$ cat src/rtl/alu_pkg.sv
// Shared definitions for the 8-bit ALU and its command sequencer.
// Opcodes, data widths and the sequencer FSM state type live here.
package alu_pkg;

    localparam int unsigned ALU_W = 8;
    localparam int unsigned OP_W  = 3;

    localparam logic [OP_W-1:0] ALU_ADD  = 3'b000;
    localparam logic [OP_W-1:0] ALU_SUB  = 3'b001;
    localparam logic [OP_W-1:0] ALU_AND  = 3'b010;
    localparam logic [OP_W-1:0] ALU_OR   = 3'b011;
    localparam logic [OP_W-1:0] ALU_XOR  = 3'b100;
    localparam logic [OP_W-1:0] ALU_SHL  = 3'b101;
    localparam logic [OP_W-1:0] ALU_SHR  = 3'b110;
    localparam logic [OP_W-1:0] ALU_PASS = 3'b111;

    typedef enum logic [1:0] {
        IDLE = 2'd0,
        EXEC = 2'd1,
        HOLD = 2'd2
    } seq_state_t;

endpackage

$ cat src/rtl/alu_seq.sv
// Command sequencer in front of the ALU: registers operands for one EXEC cycle,
// captures result/flags and holds them on a valid/ready response port.
module alu_seq
    import alu_pkg::*;
#(
    parameter int unsigned W     = ALU_W,
    parameter int unsigned CNT_W = 16
) (
    input  logic             clk,
    input  logic             rst,
    input  logic             cmd_valid,
    output logic             cmd_ready,
    input  logic [OP_W-1:0]  cmd_op,
    input  logic [W-1:0]     cmd_a,
    input  logic [W-1:0]     cmd_b,
    input  logic             cmd_chain,
    output logic [W-1:0]     alu_a,
    output logic [W-1:0]     alu_b,
    output logic [OP_W-1:0]  alu_op,
    output logic             alu_cin,
    input  logic [W-1:0]     alu_out,
    input  logic             alu_cout,
    input  logic             alu_zero,
    output logic             rsp_valid,
    input  logic             rsp_ready,
    output logic [W-1:0]     rsp_data,
    output logic             rsp_carry,
    output logic             rsp_zero,
    output logic [CNT_W-1:0] op_count
);

    seq_state_t      state_q, state_d;
    logic [W-1:0]    alu_a_q, alu_a_d;
    logic [W-1:0]    alu_b_q, alu_b_d;
    logic [OP_W-1:0] alu_op_q, alu_op_d;
    logic            alu_cin_q, alu_cin_d;
    logic            chain_q, chain_d;
    logic [W-1:0]    rsp_data_q, rsp_data_d;
    logic            carry_q, carry_d;
    logic            zero_q, zero_d;
    logic [CNT_W-1:0] op_count_q, op_count_d;
    logic            accept;

    // Ready depends only on state and the consumer, never on cmd_valid.
    assign cmd_ready = (state_q == IDLE) | ((state_q == HOLD) & rsp_ready);
    assign accept    = cmd_valid & cmd_ready;

    always_comb begin
        state_d    = state_q;
        alu_a_d    = alu_a_q;
        alu_b_d    = alu_b_q;
        alu_op_d   = alu_op_q;
        alu_cin_d  = alu_cin_q;
        chain_d    = chain_q;
        rsp_data_d = rsp_data_q;
        carry_d    = carry_q;
        zero_d     = zero_q;
        op_count_d = op_count_q;

        case (state_q)
            IDLE: ;
            EXEC: begin
                rsp_data_d = alu_out;
                carry_d    = alu_cout;
                zero_d     = chain_q ? (alu_zero & zero_q) : alu_zero;
                state_d    = HOLD;
            end
            HOLD: begin
                if (rsp_ready) begin
                    op_count_d = op_count_q + CNT_W'(1);
                    state_d    = IDLE;
                end
            end
            default: state_d = IDLE;
        endcase

        // A command accepted in HOLD overrides the return to IDLE.
        if (accept) begin
            alu_a_d   = cmd_a;
            alu_b_d   = cmd_b;
            alu_op_d  = cmd_op;
            alu_cin_d = cmd_chain ? carry_q : cmd_op[0];
            chain_d   = cmd_chain;
            state_d   = EXEC;
        end
    end

    always_ff @(posedge clk) begin
        if (rst) begin
            state_q    <= IDLE;
            alu_a_q    <= '0;
            alu_b_q    <= '0;
            alu_op_q   <= '0;
            alu_cin_q  <= 1'b0;
            chain_q    <= 1'b0;
            rsp_data_q <= '0;
            carry_q    <= 1'b0;
            zero_q     <= 1'b0;
            op_count_q <= '0;
        end else begin
            state_q    <= state_d;
            alu_a_q    <= alu_a_d;
            alu_b_q    <= alu_b_d;
            alu_op_q   <= alu_op_d;
            alu_cin_q  <= alu_cin_d;
            chain_q    <= chain_d;
            rsp_data_q <= rsp_data_d;
            carry_q    <= carry_d;
            zero_q     <= zero_d;
            op_count_q <= op_count_d;
        end
    end

    assign alu_a     = alu_a_q;
    assign alu_b     = alu_b_q;
    assign alu_op    = alu_op_q;
    assign alu_cin   = alu_cin_q;
    assign rsp_valid = (state_q == HOLD);
    assign rsp_data  = rsp_data_q;
    assign rsp_carry = carry_q;
    assign rsp_zero  = zero_q;
    assign op_count  = op_count_q;

endmodule

$ cat config.mk
export PLATFORM = asap7
export DESIGN_NAME = alu_seq
export DESIGN_NICKNAME = d
export VERILOG_FILES = /design/src/rtl/alu_pkg.sv /design/src/rtl/alu_seq.sv
export SDC_FILE = /design/constraint.sdc
export NUM_CORES = 1
export LEC_CHECK = 0
export ABC_CLOCK_PERIOD_IN_PS = 305
export BUFFER_PORTS_ARGS = -buffer_cell BUFx2_ASAP7_75t_R
export CAP_MARGIN = 0
export CORE_ASPECT_RATIO = 1.1
export CORE_MARGIN = 2
export CORE_UTILIZATION = 51
export CORNER = TC
export CTS_CLUSTER_SIZE = 28
export DETAILED_ROUTE_END_ITERATION = 16
export PLACE_DENSITY = 0.81
export RECOVER_POWER = 25
export SYNTH_ARGS = -nofsm -noshare
export SYNTH_HDL_FRONTEND = slang
export SYNTH_SLANG_ARGS = --single-unit
$ cat constraint.sdc
# times in ps, capacitances in fF
create_clock -name clk -period 305 [get_ports clk]
set_clock_uncertainty 5 [all_clocks]
set_input_delay 30.5 -clock clk [delete_from_list [all_inputs] [get_ports clk]]
set_output_delay 30.5 -clock clk [all_outputs]
set_load 10 [all_outputs]
==> flow_summary.json, run 1 <==
{
  "die_w_um": 11.4,
  "drive_above_1_share_pct": 49.6,
  "drc": 0,
  "p_per_area_nw_per_um2": 9600,
  "clock-sinks": 49,
  "drv_slew": 0,
  "n_antenna_cell": 0,
  "grt_max_degree": 27,
  "vias": 2558,
  "critPathKind": "flip-flop to flip-flop",
  "tightest_slew_ps": 121,
  "hold_violations": 0,
  "dr.pass1.iters": 3,
  "cp_slowest_cell": "OR5x1",
  "crit_fanout": 13,
  "htree_levels": 2,
  "final_area_um2": 42.6,
  "synth_xor_area_share_pct": 1.04,
  "syn-cell-area_um2": 30.8,
  "start_util_pct": 53.5,
  "layout.nets": 396,
  "crit_top_cell": "OR5x1",
  "grt_usage_pct": 6.37,
  "p_leak_uw": 0.0376,
  "place_area_um2": 37.8,
  "avgSynthCellArea_um2": 0.135,
  "cts_setup_buffers": 0,
  "ys_async_sr_fraction_pct": 0,
  "drtAntennaViolNets": 0,
  "slew_headroom_pct": 62.2,
  "cts_tree": "done",
  "worstPathArrival_ps": 326,
  "yosys_warnings": 1,
  "rsz0062_at_grt": "no",
  "yosysUniqueCellTypes": 25,
  "synthCells": 228,
  "max_freq_mhz": 3690,
  "outcome": "finished clean",
  "route.detailed.wl_per_inst_um": 1.74,
  "synth_top_area_share_pct": 46.4,
  "area_growth_pct": 38.5,
  "cts.clk_slew.worst_paths_ps": 45,
  "cp-start-kind": "flip-flop",
  "routed_via_density": 6.08,
  "path_cells": "OR3x1, OR5x1, OR5x1, AND3x1",
  "syn-num-nets": 262,
  "finalSetupViolations": 0,
  "clock_latency_ps": 57,
  "vdd_ir_drop_max_uv": 2990,
  "n_fill_cell": 270,
  "synth_common_cells": "54 x INVx1, 49 x DFFHQNx1, 20 x AO22x1",
  "cts-root-buf": "BUFx2",
  "io_pins": 82,
  "drv_cap": 0,
  "ys.flop_type": "DFFHQNx1",
  "dp_hpwl_um": 526,
  "hold_class": "primary input to flip-flop",
  "yosys.area.top_type": "DFFHQNx1",
  "wl_um": 731,
  "finalWeightedCongestion": 0.556,
  "cp.required_ps": 360,
  "hold_buffers": 52,
  "globalRouteOverflowTotal": 0,
  "core-area_um2": 57.5,
  "cts.repair.resized": 0,
  "finalWorstSetupSlack_ps": 34.1,
  "synth_comb_area_leader": "compound AO/OA/AOI/OAI gates",
  "ys_ff_latch": 49,
  "row_count": 29,
  "synth_most_common_cell": "INVx1",
  "dieHeight_um": 12.1,
  "grt_first_pass_wirelength_mm": 1.19,
  "dp_slack_ps": 40.3,
  "synthSimpleGateAreaFrac_pct": 16.6,
  "portBuffers": 81,
  "period_share_pct": 88.8,
  "drt_iter0_drc": 64,
  "critPathMaxStageDelay_ps": 84,
  "synth_area_leaders": "DFFHQNx1 46%, AO22x1 8.5%, INVx1 7.7%",
  "crit_path_end_kind": "flip-flop",
  "fin_tns_setup_ps": 0,
  "synth_compound_area_share_pct": 24.4,
  "grt_pass1_vias": 2541,
  "fp.dieArea_um2": 139,
  "seq_area_frac_synth_pct": 46.4,
  "fin_crit_ps": 271,
  "synth_fa_ha_area_share_pct": 0,
  "cts_buffers": 5,
  "cts.path.max_buffers": 2
}
[metal layers]
layer	routed length, um	GRT usage (%)
M3	334	13.0
M4	105	4.61
M7	0	0
M2	249	11.4
M6	0	0
M5	42	2.13
[cell families after synthesis]
family / Yosys count
AND/OR/NAND/NOR: 52
buffers and inverters: 68
XOR/XNOR: 2
AO/OA/AOI/OAI: 57
flip-flops: 49
[path summary, 6_finish.rpt]
check                            startpoint           to  slack (ps)  depth (start not counted)
worst max-delay path            op_count[3]  op_count[9]          34                          4
worst min-delay path              rsp_ready  op_count[0]           4                          3
worst max register to register  op_count[3]  op_count[9]          34                          4
worst min register to register     alu_b[2]     alu_b[2]          57                          2
[critical path: cells and delay by family (launching register included)]
kind / cells / cell delay (ps)
simple gates: 4 / 193
flops: 1 / 75
[placed cells by master, fill, tap and decap left out, drive strengths merged, types with 2 or more instances in the layout]
master / synthesis / final
NAND2: 4 / 4
AND2: 3 / 3
AOI21: 2 / 2
AO31: 8 / 8
INV: 54 / 56
OR5: 4 / 4
NOR3: 3 / 3
AO21: 12 / 12
DFFHQN: 49 / 49
OAI21: 3 / 3
NOR2: 3 / 3
OA211: 10 / 10
AO22: 20 / 20
OR2: 2 / 2
OR3: 9 / 9
AND3: 15 / 15
XNOR2: 2 / 2
OR4: 8 / 8
BUF: 14 / 147
[report_power, final]
group / internal, uW / switching, uW
clock: 52.9 / 64.7
sequential: 200 / 3.41
combinational: 33.3 / 54.9
total: 286 / 123
[state kept, by name, indices dropped and copies added, names as in the netlist]
register and count:
alu_a 8, alu_op 3, rsp_carry 1, alu_b 8
op_count 16, rsp_zero 1, alu_cin 1, rsp_data 8
state_q 2, chain_q 1
[metrics by stage]
step | hold slack (ps) | util [%] | total power, uW | std cells
after floorplan | 20.2 | - | 269 | 228
after global placement | 41.7 | 65.7 | 288 | 360
after detailed placement | 42.3 | 65.7 | 289 | 360
after CTS | 0.293 | 74.0 | 410 | 420
after global routing | 1.82 | 74.1 | 418 | 421
final | 4.27 | 74.1 | 409 | 421
[final cells by class]
type | instances | area [um^2] | area share, %
clock buffers | 6 | 0.802 | 1.88
multi-input cells | 111 | 12.9 | 30.3
flip-flops and latches | 49 | 14.3 | 33.5
clock inverters | 2 | 0.175 | 0.411
inverters | 54 | 2.36 | 5.54
repair buffers | 141 | 10.4 | 24.3
well taps | 58 | 1.69 | 3.97
(Power assumes the default switching activity.)
==> run 2: changes to the inputs <==
CORE_ASPECT_RATIO = not set   (was 1.1)
SETUP_SLACK_MARGIN = 40.0   (was not set)
==> flow_summary.json, run 2 (synthesis gave the netlist of run 1 again) <==
{
  "cts.path.max_buffers": 2,
  "drt_iter0_drc": 90,
  "layout.nets": 393,
  "portBuffers": 81,
  "outcome": "finished clean",
  "start_util_pct": 53.1,
  "tightest_slew_ps": 123,
  "fin_tns_setup_ps": 0,
  "crit_fanout": 13,
  "dr.pass1.iters": 4,
  "hold_class": "primary input to flip-flop",
  "fin_crit_ps": 255,
  "grt_first_pass_wirelength_mm": 1.14,
  "p_seq_share_pct": 54.5,
  "grt_max_degree": 27,
  "dp_hpwl_um": 522,
  "p_clk_share_pct": 22.2,
  "grt_pass1_vias": 2355,
  "core-area_um2": 58.0,
  "p_int_uw": 258,
  "final_cells": 415,
  "routed_via_density": 6.16,
  "drtAntennaViolNets": 0,
  "cp-start-kind": "flip-flop",
  "cts.clk_slew.worst_paths_ps": 41,
  "worstPathArrival_ps": 309,
  "io_pins": 82,
  "dp.cells": 357,
  "globalRouteOverflowTotal": 0,
  "clock_latency_ps": 55,
  "swShare_pct": 30.7,
  "route.detailed.wl_per_inst_um": 1.76,
  "place_area_um2": 37.7,
  "final_common_cell": "BUFx2",
  "p_sw_uw": 115,
  "htree_levels": 2,
  "rsz0062_at_grt": "no",
  "n_antenna_cell": 0,
  "clock-sinks": 49,
  "drv_slew": 0,
  "cts_tree": "done",
  "row_count": 28,
  "finalSetupViolations": 0,
  "finalWeightedCongestion": 0.537,
  "dp_slack_ps": 38.6,
  "max_freq_mhz": 3910,
  "crit_path_end_kind": "flip-flop",
  "slew_headroom_pct": 61.4,
  "cts-root-buf": "BUFx2",
  "cp.required_ps": 359,
  "final_area_um2": 42.0,
  "area_growth_pct": 36.4,
  "period_share_pct": 83.8,
  "largest_reg_flops": 16,
  "dieHeight_um": 11.8,
  "grt_usage_pct": 6.30,
  "drc": 0,
  "drive_above_1_share_pct": 49.6,
  "die_w_um": 11.8,
  "wl_um": 732,
  "finalWorstSetupSlack_ps": 49.5,
  "drv_cap": 0,
  "final_cell_mix": "135 x BUFx2, 53 x INVx1, 49 x DFFHQNx1, 20 x AO22x1, 12 x AO21x1",
  "p_leak_uw": 0.0372,
  "critPathKind": "flip-flop to flip-flop",
  "fp.dieArea_um2": 138,
  "vias": 2556,
  "vdd_ir_drop_max_uv": 2920,
  "p_per_area_nw_per_um2": 8890,
  "hold_violations": 0,
  "cts_buffers": 5,
  "combPwrFrac_pct": 23.3
}
run 2: final cells by class:
class	instances	area [um^2]
fillers	280	16.0
flip-flops and latches	49	14.3
multi-input cells	111	12.9
repair buffers	138	10.2
inverters	54	2.38
well taps	56	1.63
clock buffers	7	0.554
run 2: power groups by stage:
| stage | Clock (uW) | Combinational (uW) | Sequential [uW] |
|---|---|---|---|
| after global placement | 0 | 76.3 | 212 |
| after global routing | 89.3 | 90.2 | 204 |
| after floorplan | 0 | 57.1 | 212 |
| after CTS | 84.2 | 84.7 | 203 |
| after detailed placement | 0 | 76.6 | 212 |
| final | 82.8 | 87.0 | 203 |
run 2: repair_timing:
action	in CTS	in global routing
hold endpoints to repair	32	10
setup endpoints to repair	1	1
resized for setup	1	0
setup buffers	0	4
hold buffers	37	10
run 2: critical path: stages (launching register included):
cell and delay, ps:
DFFHQNx1 69, OR3x1 34, OR5x2 79, OR5x1 53, AND3x1 19
run 2: stage by stage:
step	util, %	hold WS [ps]	total power (uW)
global route	72.4	0.310	383
global placement	65.0	41.7	288
CTS	70.6	0.0426	372
detailed placement	65.0	42.0	289
floorplan	-	20.2	269
finish	72.4	1.98	373
run 2: path summary, 6_finish.rpt:
kind	from	endpoint	slack, ps	depth (start not counted)
max	op_count[2]	op_count[9]	50	4
min	cmd_a[4]	alu_a[4]	2	3
max reg2reg	op_count[2]	op_count[9]	50	4
min reg2reg	alu_cin	alu_cin	57	2
run 2: routing by layer:
| metal | wire length, um | global-route usage [%] | vias to the layer above | share of wire, % |
|---|---|---|---|---|
| M3 | 341 | 12.8 | 181 | 47 |
| M1 | - | - | 1031 | - |
| M5 | 49 | 2.30 | 0 | 6.7 |
| M2 | 254 | 11.6 | 1290 | 35 |
| M6 | 0 | 0 | 0 | 0 |
| M4 | 86 | 4.04 | 54 | 12 |
| M7 | 0 | 0 | - | 0 |
==> run 3: changes to the inputs <==
ABC_CLOCK_PERIOD_IN_PS = 210   (was 305)
CORE_UTILIZATION = 46   (was 51)
PLACE_DENSITY = 0.77   (was 0.81)
clock period = 210 ps   (was 305 ps; I/O delays follow)
==> flow_summary.json, run 3 (synthesis gave the netlist of run 1 again) <==
{
  "die_w_um": 12.2,
  "clock-sinks": 49,
  "routed_via_density": 6.14,
  "crit_top_cell": "BUFx3",
  "cp-start-kind": "flip-flop",
  "drv_cap": 0,
  "finalSetupViolations": 54,
  "largest_reg_flops": 16,
  "crit_end": "alu_b[4]",
  "cp-startpoint": "state_q[1]",
  "max_freq_mhz": 4170,
  "cts.path.max_buffers": 2,
  "crit-reg2reg-capture": "alu_b[4]",
  "fp.dieArea_um2": 148,
  "route.detailed.wl_per_inst_um": 2.12,
  "critical_path.top_delay_family": "buffers and inverters",
  "htree_levels": 2,
  "layout.nets": 491,
  "outcome": "finished, violations left",
  "crit_fanout": 7,
  "p_leak_uw": 0.0719,
  "worstPathArrival_ps": 280,
  "rsz0062_at_grt": "yes",
  "row_count": 29,
  "final_cell_mix": "106 x BUFx2, 68 x BUFx3, 62 x BUFx6f, 49 x DFFHQNx1, 29 x INVx2",
  "hold_class": "primary input to flip-flop",
  "worst_r2r_path_depth": 6,
  "tightest_slew_ps": 61.7,
  "portBuffers": 81,
  "finalWeightedCongestion": 0.532,
  "period_share_pct": 114,
  "core-area_um2": 63.4,
  "critPathKind": "flip-flop to flip-flop",
  "wl_mm": 1.09,
  "timing.rr.start": "state_q[1]",
  "fin_util_pct": 90.3,
  "cp.required_ps": 250,
  "cts_tree": "done",
  "drive_above_1_share_pct": 73.4,
  "drv_slew": 0,
  "io_pins": 82,
  "cts.clk_slew.worst_paths_ps": 45,
  "cp.buffers_inverters": 3,
  "cp.depth": 6,
  "drtAntennaViolNets": 0,
  "final_common_cell": "BUFx2",
  "critPathMaxStageDelay_ps": 69,
  "fin_crit_ps": 240,
  "vdd_ir_drop_max_uv": 3980,
  "dieHeight_um": 12.2,
  "start_util_pct": 48.5,
  "crit_path_end_kind": "flip-flop",
  "grt_first_pass_wirelength_mm": 1.50,
  "vias": 3167,
  "drc": 0,
  "dp_hpwl_um": 574,
  "globalRouteOverflowTotal": 0,
  "hold_violations": 0,
  "drt_iter0_drc": 71,
  "fin_tns_setup_ps": -919,
  "area_growth_pct": 86.1,
  "n_antenna_cell": 0,
  "grt_pass1_vias": 3042,
  "cts_buffers": 5,
  "top_usage_layer": "M3",
  "p_per_area_nw_per_um2": 10800,
  "m3_usage_pct": 17.0,
  "dr.pass1.iters": 5,
  "path_cells": "BUFx3, OA21x2, BUFx3, AOI21x1, BUFx3, AO22x1",
  "grt_usage_pct": 7.78,
  "grt_use_m4_pct": 4.14,
  "finalWorstSetupSlack_ps": -29.9,
  "failed_checks": "negative setup slack",
  "reg2reg_slack_ps": -30,
  "slew_headroom_pct": 80.7,
  "grt_max_degree": 22,
  "m2_usage_pct": 14.1,
  "clock_latency_ps": 58,
  "cp_slowest_cell": "DFFHQNx1",
  "cts-root-buf": "BUFx2",
  "power_uw": 617
}
## run 3: worst min path at each step
stage,slack [ps],endpoint,cells after the start,start
4_1_cts,-2,state_q[1],4,rsp_ready
5_1_grt,0.9,alu_cin,4,cmd_chain
3_3_place_gp,32,state_q[1],2,rst
3_5_place_dp,33,state_q[1],2,rst
2_1_floorplan,11,state_q[1],1,rst
6_report,3,alu_cin,4,cmd_chain
## run 3: tightest hold or removal path, stage by stage
cell	delay, ps
BUFx2	13
BUFx2	19
NAND2x1	8
AO32x1	24
## run 3: repair_timing
item / in CTS / in global routing
hold buffers: 61 / 6
setup endpoints to repair: 97 / 97
gates cloned: 3 / 0
pin swaps: 17 / 21
setup buffers: 35 / 19
resized for setup: 204 / 36
hold endpoints to repair: 33 / 6
## run 3: layout make-up
cell class	count	area, um^2
repair buffers	235	23.6
flip-flops and latches	49	14.3
multi-input cells	112	13.9
fillers	218	6.14
inverters	54	3.15
well taps	58	1.69
clock buffers	7	0.554
clock inverters	1	0.0729
## run 3: where the power goes
part | internal, uW | switching (uW)
registers | 291 | 7.28
logic | 92.6 | 95.9
clock network | 39.8 | 91.1
total | 423 | 194
## run 3: routing by layer
metal  vias to the layer above  routed length, um
M1                        1231                  -
M6                           2                  0
M3                         220                572
M7                           -                  2
M5                           2                 59
M2                        1648                342
M4                          64                115
## run 3: per-stage QoR
step / hold slack (ps) / worst slack, ps / cell area, um^2 / std cells
6_report: 3.22 / -29.9 / 57.3 / 516
5_1_grt: 0.914 / -36.6 / 57.3 / 516
2_1_floorplan: 10.7 / -36.3 / 31.3 / 228
4_1_cts: -1.64 / -26.0 / 54.2 / 491
3_5_place_dp: 33.1 / -34.7 / 40.6 / 384
3_3_place_gp: 32.4 / -28.8 / 40.6 / 384
